**config.mk**
```make
export PLATFORM = ihp-sg13g2
export DESIGN_NAME = fifo_wr_arbiter_flat
export DESIGN_NICKNAME = d
export VERILOG_FILES = /design/src/rtl/fifo_wr_arbiter_if.sv /design/src/rtl/fifo_wr_arbiter.sv /design/src/flat_wrapper.sv
export SDC_FILE = /design/constraint.sdc
export NUM_CORES = 1
export LEC_CHECK = 0
export ABC_AREA = 0
export BUFFER_PORTS_ARGS = -buffer_cell sg13g2_buf_2
export CORE_MARGIN = 20
export CORE_UTILIZATION = 34
export CTS_CLUSTER_SIZE = 4
export DETAILED_ROUTE_END_ITERATION = 8
export PLACE_DENSITY = 0.79
export SLEW_MARGIN = 20
export SYNTH_ARGS = -nofsm -noshare
export SYNTH_HDL_FRONTEND = slang
export SYNTH_SLANG_ARGS = --single-unit
```
**constraint.sdc**
```tcl
create_clock -name wclk -period 1.37 [get_ports wclk]
set_clock_uncertainty 0.2 [all_clocks]
set_input_delay 0.137 -clock wclk [delete_from_list [all_inputs] [get_ports wclk]]
set_output_delay 0.137 -clock wclk [all_outputs]
set_load 0.02 [all_outputs]
```
**src/rtl/fifo_wr_arbiter_if.sv**
```systemverilog
// fifo_wr_arbiter_if: requester beats and FIFO write port for the shared write-port arbiter
interface fifo_wr_arbiter_if #(
  parameter int DataWidth = 32,
  parameter int NumReq = 4
);
  localparam int IdWidth = $clog2(NumReq);
  logic [NumReq-1:0] req_valid;
  logic [NumReq-1:0] req_last;
  logic [NumReq*DataWidth-1:0] req_data;
  logic [NumReq-1:0] req_ready;
  logic wfull;
  logic winc;
  logic [IdWidth+DataWidth-1:0] wdata;
  logic [IdWidth-1:0] grant_id;
  logic busy;
  modport master(
    output req_valid, req_last, req_data, wfull,
    input req_ready, winc, wdata, grant_id, busy
  );
  modport slave(
    input req_valid, req_last, req_data, wfull,
    output req_ready, winc, wdata, grant_id, busy
  );
endinterface

```
**src/rtl/fifo_wr_arbiter.sv**
```systemverilog
// fifo_wr_arbiter: round-robin, burst-locked sharing of one async-FIFO write port, beats tagged with source ID
module fifo_wr_arbiter #(
  parameter int DataWidth = 32,
  parameter int NumReq = 4,
  parameter int MaxBurst = 8
)(
  input logic wclk,
  input logic wrst_n,
  fifo_wr_arbiter_if.slave bus
);
  localparam int IdWidth = $clog2(NumReq);
  localparam int CntWidth = MaxBurst > 1 ? $clog2(MaxBurst) : 1;
  typedef enum logic {IDLE, GRANT} state_t;
  state_t r_state;
  logic [IdWidth-1:0] r_gnt, r_rr;
  logic [CntWidth-1:0] r_cnt;
  logic w_busy, w_acc, w_end, w_found;
  logic [IdWidth-1:0] w_nxt, w_base, w_win;
  logic [NumReq-1:0] w_pend;
  logic [2*NumReq-1:0] w_dbl;
  assign w_busy = r_state == GRANT;
  assign w_acc = w_busy & bus.req_valid[r_gnt] & ~bus.wfull;
  assign w_end = w_acc & (bus.req_last[r_gnt] | (r_cnt == CntWidth'(MaxBurst - 1)));
  assign w_nxt = (r_gnt == IdWidth'(NumReq - 1)) ? '0 : r_gnt + 1'b1;
  assign w_base = w_busy ? w_nxt : r_rr;
  // a requester that just sent its last beat is not considered still pending
  assign w_pend = (w_busy & bus.req_last[r_gnt]) ? bus.req_valid & ~(NumReq'(1) << r_gnt) : bus.req_valid;
  assign w_dbl = {w_pend, w_pend} >> w_base;
  always_comb begin
    w_found = 1'b0;
    w_win = w_base;
    for (int k = NumReq - 1; k >= 0; k--)
      if (w_dbl[k]) begin
        w_found = 1'b1;
        w_win = IdWidth'(int'(w_base) + k - ((int'(w_base) + k >= NumReq) ? NumReq : 0));
      end
  end
  always_ff @(posedge wclk or negedge wrst_n)
    if (!wrst_n) begin
      r_state <= IDLE;
      r_gnt <= '0;
      r_rr <= '0;
      r_cnt <= '0;
    end else if (!w_busy) begin
      if (w_found) begin
        r_state <= GRANT;
        r_gnt <= w_win;
      end
    end else if (w_end) begin
      r_cnt <= '0;
      r_rr <= w_nxt;
      if (w_found) r_gnt <= w_win;
      else r_state <= IDLE;
    end else if (w_acc) r_cnt <= r_cnt + 1'b1;
  assign bus.winc = w_acc;
  assign bus.req_ready = w_acc ? NumReq'(1) << r_gnt : '0;
  assign bus.wdata = {r_gnt, bus.req_data[r_gnt*DataWidth +: DataWidth]};
  assign bus.grant_id = r_gnt;
  assign bus.busy = w_busy;
endmodule

```
**src/flat_wrapper.sv**
```systemverilog
// flat-port wrapper written by rule: the top's interface ports become plain ports
module fifo_wr_arbiter_flat 
#(
  parameter int DataWidth = 32,
  parameter int NumReq = 4,
  parameter int MaxBurst = 8
)
  (wclk, wrst_n, bus_req_valid, bus_req_last, bus_req_data, bus_wfull, bus_req_ready, bus_winc, bus_wdata, bus_grant_id, bus_busy);
  fifo_wr_arbiter_if #(.DataWidth(DataWidth), .NumReq(NumReq)) bus_i ();
  input logic wclk;
  input logic wrst_n;
  input wire logic [$bits(bus_i.req_valid)-1:0] bus_req_valid;
  input wire logic [$bits(bus_i.req_last)-1:0] bus_req_last;
  input wire logic [$bits(bus_i.req_data)-1:0] bus_req_data;
  input wire logic [$bits(bus_i.wfull)-1:0] bus_wfull;
  output wire logic [$bits(bus_i.req_ready)-1:0] bus_req_ready;
  output wire logic [$bits(bus_i.winc)-1:0] bus_winc;
  output wire logic [$bits(bus_i.wdata)-1:0] bus_wdata;
  output wire logic [$bits(bus_i.grant_id)-1:0] bus_grant_id;
  output wire logic [$bits(bus_i.busy)-1:0] bus_busy;
  assign bus_i.req_valid = bus_req_valid;
  assign bus_i.req_last = bus_req_last;
  assign bus_i.req_data = bus_req_data;
  assign bus_i.wfull = bus_wfull;
  assign bus_req_ready = bus_i.req_ready;
  assign bus_winc = bus_i.winc;
  assign bus_wdata = bus_i.wdata;
  assign bus_grant_id = bus_i.grant_id;
  assign bus_busy = bus_i.busy;
  fifo_wr_arbiter #(.DataWidth(DataWidth), .NumReq(NumReq), .MaxBurst(MaxBurst)) u_core (.wclk(wclk), .wrst_n(wrst_n), .bus(bus_i));
endmodule
```
==> metrics, run 1 <==
DRC violation count after routing=0; port bufs=180; top-level I/O count=181; number of flip-flops and latches in the synthesized netlist=8; Layout area overhead=77.4%; overall die width=127 µm; number of global-route vias before repair=1939; tapcell count=0; Final Cycle Share=103%; vertical die dimension=127 µm; clock net sink count=8; data arrival at the endpoint of the critical path=1.08 ns; remaining global-route overflow=0; pins over their fanout limit=0; Sequential Area=396 µm²; power per cell area=840 mW/mm²; internal power=2.36 mW; Total GRT Usage=9.24%; Worst EP required=1.03 ns; number of buffers inserted during clock tree synthesis=3; endpoint of the most critical register-to-register path=u_core.bus.grant_id[1]$_DFFE_PN0P_; CTS tree=built; Metal4 Routed Length=96 µm; net count after synthesis=264; RSZ-0062 raised after global routing=yes; relative contribution of the clock network to total power=3.7%; worst hold margin=0.0314 ns; gpl congestion=0.637; clock-pin slew of the registers on the worst-case setup and hold paths=0.04 ns; hold_buf cts=0; start-to-end type of the worst setup path=flop to primary output; wire length reported by the detailed router=11.2 mm; launch point of the worst reg-to-reg path=u_core.bus.grant_id[0]$_DFFE_PN0P_; status=finished with violations; leading cell type in the layout, fill and taps excluded=sg13g2_buf_2; number of distinct standard cells referenced by the synthesized netlist=27; critical path peak fanout=6; worst slew margin relative to its limit=92.6%; Antenna Nets Post-Route=0; worst reg2reg path depth=7; Netlist Area Pre-Place=0.00256 mm²; number of antenna violations at the first check in global routing=0; fin nets=468; number of max-slew violations in the final report=0; maximum number of pins on one net before global-route repair=9; slew at the pin closest to its max-slew limit=0.186 ns; worst hold-check path type=primary input to asynchronous set/reset pin; Comb pwr share=83.1%; Max Fclk=706 MHz; number of iterations in the first detailed-routing pass=4; leading cell types in the layout, fill and taps excluded=sg13g2_buf_2, sg13g2_mux4_1, sg13g2_o21ai_1, sg13g2_buf_1, sg13g2_buf_8; time the worst path needs with I/O delays and setup=1.42 ns; via count=1798; starting density of the core=35.6%; Skew-Pair Late Insertion Delay=0.16 ns; max capacitance violation total=0; Worst Setup Start Kind=flop; routed wirelength normalized by instance count=34.1 µm; fill cell total of the finished layout=362; Net Switching=1.45 mW; Synth Warn #=1; Switching Fraction=38.0%; proportion of layout cells with a drive suffix above 1=65.9%; detail-routed via count per cell=5.48; # H-tree levels=1; utilization after layout=63.1%; total power consumption of the routed design=3.81 mW; failing checks=setup timing; cells after synthesis=125; Clock Tree Buf Depth=2; number of hold-slack violations in the final timing report=0; wire length of the first global-routing pass=15.8 mm; sequential area share after synthesis=15.3%; Synth Area per Inst=20.5 µm²; routed wl Metal3=4.97 mm; die area=0.0161 mm²; reg-to-reg setup timing slack=-0.02 ns; setup violation total in the final timing report=7; Metal2 routed wirelength after detailed routing=6.12 mm; Worst Setup End Kind=primary output; leakage=210 nW; footprint of the multi-input gates=0.00199 mm²; number of rows in the core area=22; relative contribution of sequential cells to total power=13.3%; worst setup slack after placement=-0.0221 ns; iteration-0 DRC count of the detailed router=54; placed wire-length estimate after detailed placement=10.1 mm; master cell of the clock root buffer=sg13g2_buf_4; largest voltage drop on the vdd net=5.79 mV; Antenna Diode Count=0; highest metal used=Metal4; Core Footprint=0.00719 mm²; Final Worst Setup Slack=-0.0471 ns
==> cell usage after synthesis (all sizes together) <==
| master | number | share of area, % |
|---|---|---|
| o21ai | 13 | 4.6 |
| nor2 | 6 | 1.7 |
| a21o | 4 | 2.0 |
| and3 | 1 | 0.50 |
| or2 | 2 | 0.78 |
| mux2 | 4 | 2.8 |
| buf | 13 | 7.3 |
| a221oi | 1 | 0.57 |
| nor2b | 6 | 2.1 |
| dfrbpq | 8 | 15 |
| mux4 | 34 | 51 |
| or4 | 1 | 0.57 |
| inv | 4 | 0.85 |
| a22oi | 1 | 0.42 |
| and2 | 4 | 1.4 |
| nand2b | 5 | 2.0 |
| nand2 | 8 | 2.4 |
| a21oi | 4 | 1.4 |
| nand4 | 2 | 0.85 |
| xor2 | 1 | 0.57 |
| nor3 | 3 | 1.1 |
==> what timing repair did <==
action | in CTS | in global routing
setup buffers | 8 | 4
gates resized for setup | 25 | 9
pin swaps | 8 | 11
setup endpoints to repair | 38 | 39
==> layout make-up <==
type / count / area share (%)
Sequential cell: 8 / 8.72
Timing Repair Buffer: 212 / 45.8
Clock buffer: 4 / 1.12
Multi-Input combinational cell: 100 / 43.9
Inverter: 4 / 0.480
==> per-stage QoR <==
| stage | instances | TNS (ns) | area (µm²) |
|---|---|---|---|
| floorplan | 125 | -0.0208 | 2570 |
| global placement | 315 | -0.0644 | 4220 |
| detailed placement | 315 | -0.0435 | 4220 |
| CTS | 327 | -0.582 | 4470 |
| global route | 328 | -0.610 | 4540 |
| finish | 328 | -0.192 | 4540 |
==> power groups by stage <==
stage | clock network [mW] | registers, mW | logic [mW]
2_1_floorplan | 0 | 0.504 | 2.17
3_3_place_gp | 0 | 0.510 | 2.86
3_5_place_dp | 0 | 0.513 | 2.91
4_1_cts | 0.142 | 0.502 | 3.09
5_1_grt | 0.153 | 0.511 | 3.31
6_report | 0.141 | 0.505 | 3.16
==> cell families (layout without fill, tap and decap cells) <==
family / Yosys count / count (layout) / share of synthesized area [%]
flip-flops: 8 / 8 / 15.3
XOR/XNOR: 1 / 1 / 0.568
AO/OA/AOI/OAI: 23 / 23 / 9.01
multiplexers: 38 / 38 / 53.5
AND/OR/NAND/NOR: 38 / 38 / 13.4
buffers and inverters: 17 / 220 / 8.16
==> state kept, by name, summed over array words and instances (netlist names) <==
signal	flops
u_core.bus.busy	1
u_core.r_cnt	3
u_core.bus.grant_id	2
u_core.r_rr	2
==> critical path, cell delays in order, from the launching register on <==
cell and delay (ns):
sg13g2_dfrbpq_2 0.22, sg13g2_mux4_1 0.22, sg13g2_nor2b_2 0.12, sg13g2_nand2_2 0.10
sg13g2_buf_8 0.10, sg13g2_nor2_2 0.07, sg13g2_buf_8 0.09
==> layer usage <==
metal	vias up	GRT usage [%]
Metal1	951	-
Metal2	818	24.4
Metal3	29	13.9
Metal4	0	0
Metal5	-	0
==> worst max-delay path by stage <==
| stage | from | to | slack, ns | cells after the start |
|---|---|---|---|---|
| 3_5_place_dp | u_core.bus.grant_id[0]$_DFFE_PN0P_ | u_core.bus.grant_id[1]$_DFFE_PN0P_ | -0.02 | 6 |
| 4_1_cts | u_core.bus.grant_id[0]$_DFFE_PN0P_ | bus_req_ready[1] | -0.05 | 6 |
| 3_3_place_gp | u_core.bus.grant_id[0]$_DFFE_PN0P_ | u_core.bus.grant_id[1]$_DFFE_PN0P_ | -0.03 | 6 |
| 5_1_grt | u_core.bus.grant_id[1]$_DFFE_PN0P_ | u_core.bus.grant_id[1]$_DFFE_PN0P_ | -0.1 | 7 |
| 2_1_floorplan | u_core.bus.grant_id[0]$_DFFE_PN0P_ | u_core.bus.grant_id[0]$_DFFE_PN0P_ | -0.02 | 7 |
| 6_report | u_core.bus.grant_id[0]$_DFFE_PN0P_ | bus_req_ready[2] | -0.05 | 6 |
Power figures use the tool's default switching activity.
==> inputs of run 2 (changes only) <==
- BUFFER_PORTS_ARGS: -buffer_cell sg13g2_buf_2 -> unset
- CTS_BUF_LIST: unset -> sg13g2_buf_16
- DONT_BUFFER_PORTS: unset -> 1
- PLACE_DENSITY: 0.79 -> unset
==> metrics, run 2 (synthesis gave the netlist of run 1 again) <==
status=finished with violations; failing checks=setup timing; critical path peak fanout=8 (+2); Layout area overhead=22.1%; start point of the critical path=u_core.bus.grant_id[0]$_DFFE_PN0P_; number of max-slew violations in the final report=0 (unchanged); number of iterations in the first detailed-routing pass=4 (unchanged); number of global-route vias before repair=1297 (-33%); maximum number of pins on one net before global-route repair=9 (unchanged); fin nets=298 (-36%); # H-tree levels=1 (unchanged); time the worst path needs with I/O delays and setup=1.41 ns (-0.0106 ns); total non-filler cell area in the finished layout=0.00312 mm² (-31%); wire length reported by the detailed router=10.2 mm (-9.1%); master cell of the clock root buffer=sg13g2_buf_16; DRC violation count after routing=0 (unchanged); number of hold-slack violations in the final timing report=0 (unchanged); Skew-Pair Late Insertion Delay=0.12 ns (-0.04 ns); slew at the pin closest to its max-slew limit=0.264 ns (+0.0780 ns); iteration-0 DRC count of the detailed router=65 (+20%); number of antenna violations at the first check in global routing=0 (unchanged); reg-to-reg setup timing slack=-0.04 ns (-0.02 ns); Max Fclk=711 MHz (+0.76%); power per cell area=1200 mW/mm² (+43%); Worst EP required=1.17 ns (+0.14 ns); placed wire-length estimate after detailed placement=9.17 mm (-9.1%); number of rows in the core area=22 (unchanged); wire length of the first global-routing pass=13.4 mm (-15%); proportion of layout cells with a drive suffix above 1=21.5% (-44 points); Cell Count Post-Placement=138 (-56%); Antenna Diode Count=0 (unchanged); die area=0.0161 mm² (unchanged); worst reg2reg path depth=7 (unchanged); vertical die dimension=127 µm (unchanged); pins over their fanout limit=0 (unchanged); largest register by flop count=u_core.r_cnt; leakage=285 nW (+36%); number of buffers inserted during clock tree synthesis=3 (unchanged); tapcell count=0 (unchanged); clock net sink count=8 (unchanged); routed wirelength normalized by instance count=64.3 µm (+89%); endpoint of the most critical register-to-register path=u_core.bus.grant_id[0]$_DFFE_PN0P_; placed cell area=0.00271 mm² (-36%); worst hold-check path type=primary input to flop; worst slew margin relative to its limit=89.5% (-3.1 points); Clock Tree Buf Depth=2 (unchanged); clock-pin slew of the registers on the worst-case setup and hold paths=0.02 ns (-0.02 ns); Core Footprint=0.00719 mm² (unchanged); CTS tree=built; via count=1376 (-23%); Worst Setup End Kind=flop; Final Worst Setup Slack=-0.0365 ns (+0.0106 ns); fill cell total of the finished layout=398 (+9.9%); max capacitance violation total=0 (unchanged); Setup TNS Final=-0.140 ns (+0.0525 ns); remaining global-route overflow=0 (unchanged); max reg flops=3 (unchanged); launch point of the worst reg-to-reg path=u_core.bus.grant_id[0]$_DFFE_PN0P_; Antenna Nets Post-Route=0 (unchanged); start-to-end type of the worst setup path=flop to flop; detail-routed via count per cell=8.71 (+59%); RSZ-0062 raised after global routing=yes; Worst Setup Start Kind=flop; Final Cycle Share=103% (-0.78 points); footprint of the multi-input gates=0.00197 mm² (-1.0%); setup violation total in the final timing report=8 (+1); starting density of the core=35.6% (unchanged); data arrival at the endpoint of the critical path=1.21 ns (+0.13 ns); worst hold margin=0.0795 ns (+0.0481 ns); overall die width=127 µm (unchanged); timing endpoint of the critical path=u_core.bus.grant_id[0]$_DFFE_PN0P_; largest voltage drop on the vdd net=8.24 mV (+42%); port bufs=0 (-100%); gpl congestion=0.725 (+14%); top-level I/O count=181 (unchanged); leading cell type in the layout, fill and taps excluded=sg13g2_mux4_1; Sequential Area=396 µm² (unchanged); leading cell types in the layout, fill and taps excluded=sg13g2_mux4_1, sg13g2_buf_1, sg13g2_o21ai_1; worst setup slack after placement=-0.0750 ns (-0.0529 ns); Total GRT Usage=8.06% (-1.2 points); utilization after layout=43.4% (-20 points); filler-free cell count of the finished design=158 (-52%); total power consumption of the routed design=3.75 mW (-1.4%)
-- run 2: cell count changes in the layout (fill, tap and decap cells not counted), sizes merged --
| cell | delta |
|---|---|
| dlygate4sd3 | +1 |
| inv | +1 |
| buf | -172 |
-- run 2: per-layer routing --
metal | wire (µm) | GRT usage (%) | vias up | share of wire, %
Metal2 | 5320 | 20.9 | 692 | 52
Metal3 | 4460 | 12.0 | 71 | 44
Metal1 | - | - | 613 | -
Metal5 | 0 | 0 | - | 0
Metal4 | 383 | 0.566 | 0 | 3.8
-- run 2: worst min-delay path by stage --
stage | from | to | slack [ns] | depth (start not counted)
2_1_floorplan | wrst_n | u_core.bus.busy$_DFF_PN0_ | 0.03 | 0
3_3_place_gp | wrst_n | u_core.bus.busy$_DFF_PN0_ | 0.04 | 0
3_5_place_dp | wrst_n | u_core.bus.busy$_DFF_PN0_ | 0.04 | 0
4_1_cts | bus_wfull | u_core.bus.busy$_DFF_PN0_ | 0.07 | 4
5_1_grt | bus_wfull | u_core.bus.busy$_DFF_PN0_ | 0.09 | 4
6_report | bus_wfull | u_core.bus.busy$_DFF_PN0_ | 0.08 | 4
-- run 2: what timing repair did --
| item | CTS | global route |
|---|---|---|
| hold endpoints to repair | 8 | 0 |
| hold buffers | 1 | 0 |
| setup buffers | 15 | 1 |
| resized for setup | 11 | 10 |
| setup endpoints to repair | 23 | 25 |
| pin swaps | 9 | 9 |
-- run 2: final cells by class --
cell class | count | share of cell area (%)
Inverter | 4 | 0.872
Timing Repair Buffer | 42 | 18.8
Clock inverter | 1 | 0.174
Clock buffer | 3 | 4.36
Sequential cell | 8 | 12.7
Multi-Input combinational cell | 100 | 63.1
-- run 2: worst max-delay path, stage by stage (launching register included) --
cell	delay [ns]
sg13g2_dfrbpq_2	0.26
sg13g2_buf_8	0.11
sg13g2_nand4_1	0.18
sg13g2_and2_1	0.15
sg13g2_nor3_2	0.11
sg13g2_or4_1	0.12
sg13g2_o21ai_1	0.05
sg13g2_mux2_1	0.11
-- run 2: power breakdown --
group	internal, mW	switching [mW]
logic	1.60	1.23
clock network	0.320	0.0824
registers	0.447	0.0798
total	2.36	1.39
==> inputs of run 3 (changes only) <==
- CTS_BUF_LIST: sg13g2_buf_16 -> unset
==> metrics, run 3 (synthesis gave the netlist of run 1 again) <==
Antenna Nets Post-Route=0 (unchanged); Layout area overhead=25.5%; pins over their fanout limit=0 (unchanged); fin nets=311 (+4.4%); number of global-route vias before repair=1300 (+0.23%); CTS tree=built; RSZ-0062 raised after global routing=yes; worst hold-check path type=primary input to flop; number of hold-slack violations in the final timing report=0 (unchanged); Total GRT Usage=7.99% (-0.077 points); routed wl Metal3=4.50 mm (+0.94%); tapcell count=0 (unchanged); Core Footprint=0.00719 mm² (unchanged); reg-to-reg setup timing slack=-0.04 ns (about the same); starting density of the core=35.6% (unchanged); worst hold path startpoint=bus_req_valid[3]; Clock Tree Buf Depth=2 (unchanged); wire length reported by the detailed router=10.5 mm (+3.8%); number of buffers inserted during clock tree synthesis=3 (unchanged); leakage=279 nW (-2.3%); slew at the pin closest to its max-slew limit=0.235 ns (-0.0289 ns); DRC violation count after routing=0 (unchanged); total non-filler cell area in the finished layout=0.00321 mm² (+2.8%); hold worst-path end=u_core.bus.busy$_DFF_PN0_; Worst EP required=1.21 ns (+0.04 ns); master cell of the clock root buffer=sg13g2_buf_4; Worst Setup Start Kind=flop; Antenna Diode Count=0 (unchanged); number of antenna violations at the first check in global routing=0 (unchanged); start-to-end type of the worst setup path=flop to flop; failing checks=setup timing; # H-tree levels=1 (unchanged); Final Worst Setup Slack=-0.0421 ns (-0.00564 ns); clock net sink count=8 (unchanged); max capacitance violation total=0 (unchanged); data arrival at the endpoint of the critical path=1.25 ns (+0.04 ns); endpoint of the most critical register-to-register path=u_core.bus.grant_id[0]$_DFFE_PN0P_; Worst Setup End Kind=flop; gpl congestion=0.725 (unchanged); via count=1431 (+4.0%); iteration-0 DRC count of the detailed router=74 (+14%); largest register by flop count=u_core.r_cnt; maximum number of pins on one net before global-route repair=9 (unchanged); vertical die dimension=127 µm (unchanged); footprint of the multi-input gates=0.00199 mm² (+1.1%); time the worst path needs with I/O delays and setup=1.41 ns (+0.00564 ns); placed cell area=0.00271 mm² (unchanged); proportion of layout cells with a drive suffix above 1=23.4% (+1.9 points); worst setup slack after placement=-0.0750 ns (unchanged); power per cell area=1150 mW/mm² (-4.2%); clock-pin slew of the registers on the worst-case setup and hold paths=0.04 ns (+0.02 ns); max reg flops=3 (unchanged); Metal2 routed wirelength after detailed routing=5.51 mm (+3.5%); placed wire-length estimate after detailed placement=9.17 mm (unchanged); top-level I/O count=181 (unchanged); Sequential Area=396 µm² (unchanged); fill cell total of the finished layout=403 (+1.3%); overall die width=127 µm (unchanged); number of iterations in the first detailed-routing pass=4 (unchanged); setup violation total in the final timing report=10 (+2); worst slew margin relative to its limit=90.6% (+1.2 points); start point of the critical path=u_core.bus.grant_id[0]$_DFFE_PN0P_; detail-routed via count per cell=8.37 (-3.9%); status=finished with violations; Skew-Pair Late Insertion Delay=0.16 ns (+0.04 ns); routed wirelength normalized by instance count=61.7 µm (-4.1%); remaining global-route overflow=0 (unchanged); number of max-slew violations in the final report=0 (unchanged); wire length of the first global-routing pass=13.4 mm (-0.10%); launch point of the worst reg-to-reg path=u_core.bus.grant_id[0]$_DFFE_PN0P_; Final Cycle Share=103% (+0.41 points); leading cell type in the layout, fill and taps excluded=sg13g2_mux4_1; Max Fclk=708 MHz (-0.40%); Metal4 Routed Length=527 µm (+38%); largest voltage drop on the vdd net=7.40 mV (-10%); number of rows in the core area=22 (unchanged); die area=0.0161 mm² (unchanged); Worst Hold Path Cells=3 (-1); worst reg2reg path depth=7 (unchanged); critical path peak fanout=7 (-1); port bufs=0 (unchanged); leading cell types in the layout, fill and taps excluded=sg13g2_mux4_1, sg13g2_buf_1, sg13g2_o21ai_1, sg13g2_buf_2, sg13g2_buf_16
run 3: how the worst max path moves through the flow:
stage                                               endpoint  slack (ns)  depth (start not counted)
final                     u_core.bus.grant_id[0]$_DFFE_PN0P_       -0.04                          7
after global routing      u_core.bus.grant_id[1]$_DFFE_PN0P_       -0.10                          7
after CTS                                      bus_wdata[25]       -0.06                          5
after detailed placement  u_core.bus.grant_id[0]$_DFFE_PN0P_       -0.08                          6
after global placement    u_core.bus.grant_id[0]$_DFFE_PN0P_      -0.007                          6
after floorplan           u_core.bus.grant_id[0]$_DFFE_PN0P_       -0.02                          7
run 3: worst max-delay path: stages, from the launching register on:
cell             delay (ns)
sg13g2_dfrbpq_2        0.23
sg13g2_or2_2           0.17
sg13g2_o21ai_1         0.15
sg13g2_buf_1           0.13
sg13g2_nor3_2          0.05
sg13g2_or4_1           0.20
sg13g2_o21ai_1         0.05
sg13g2_mux2_1          0.12
run 3: report_power, final:
part | total, mW | internal [mW] | switching, mW
combinational | 3.04 | 1.74 | 1.30
sequential | 0.519 | 0.445 | 0.0732
clock | 0.140 | 0.0882 | 0.0521
run 3: timing repair:
action	4_1_cts	5_1_grt
hold buffers	1	0
setup buffers	15	14
pin swaps	5	2
endpoints found under the setup margin	30	21
hold endpoints to repair	8	0
resized for setup	17	10
run 3: per-layer routing:
metal	global-route usage (%)	share of wire [%]
Metal5	0	0.076
Metal2	20.7	52
Metal4	0.447	5.0
Metal3	12.0	43
run 3: through the flow:
| step | instances | hold WS [ns] | power (mW) | TNS, ns | util [%] |
|---|---|---|---|---|---|
| 6_report | 171 | 0.0540 | 3.70 | -0.193 | 44.7 |
| 5_1_grt | 171 | 0.0687 | 3.82 | -1.12 | 44.7 |
| 4_1_cts | 157 | 0.0464 | 3.39 | -0.515 | 41.3 |
| 3_5_place_dp | 138 | 0.0381 | 3.06 | -0.180 | 37.8 |
| 3_3_place_gp | 138 | 0.0381 | 3.00 | -0.00983 | 37.8 |
| 2_1_floorplan | 125 | 0.0340 | 2.68 | -0.0208 | - |
run 3: final cells by class:
cell class                      instances  area share [%]
Clock buffer                            4            1.58
Inverter                                4           0.735
Multi-Input combinational cell        100            62.1
Sequential cell                         8            12.3
Timing Repair Buffer                   55            23.3
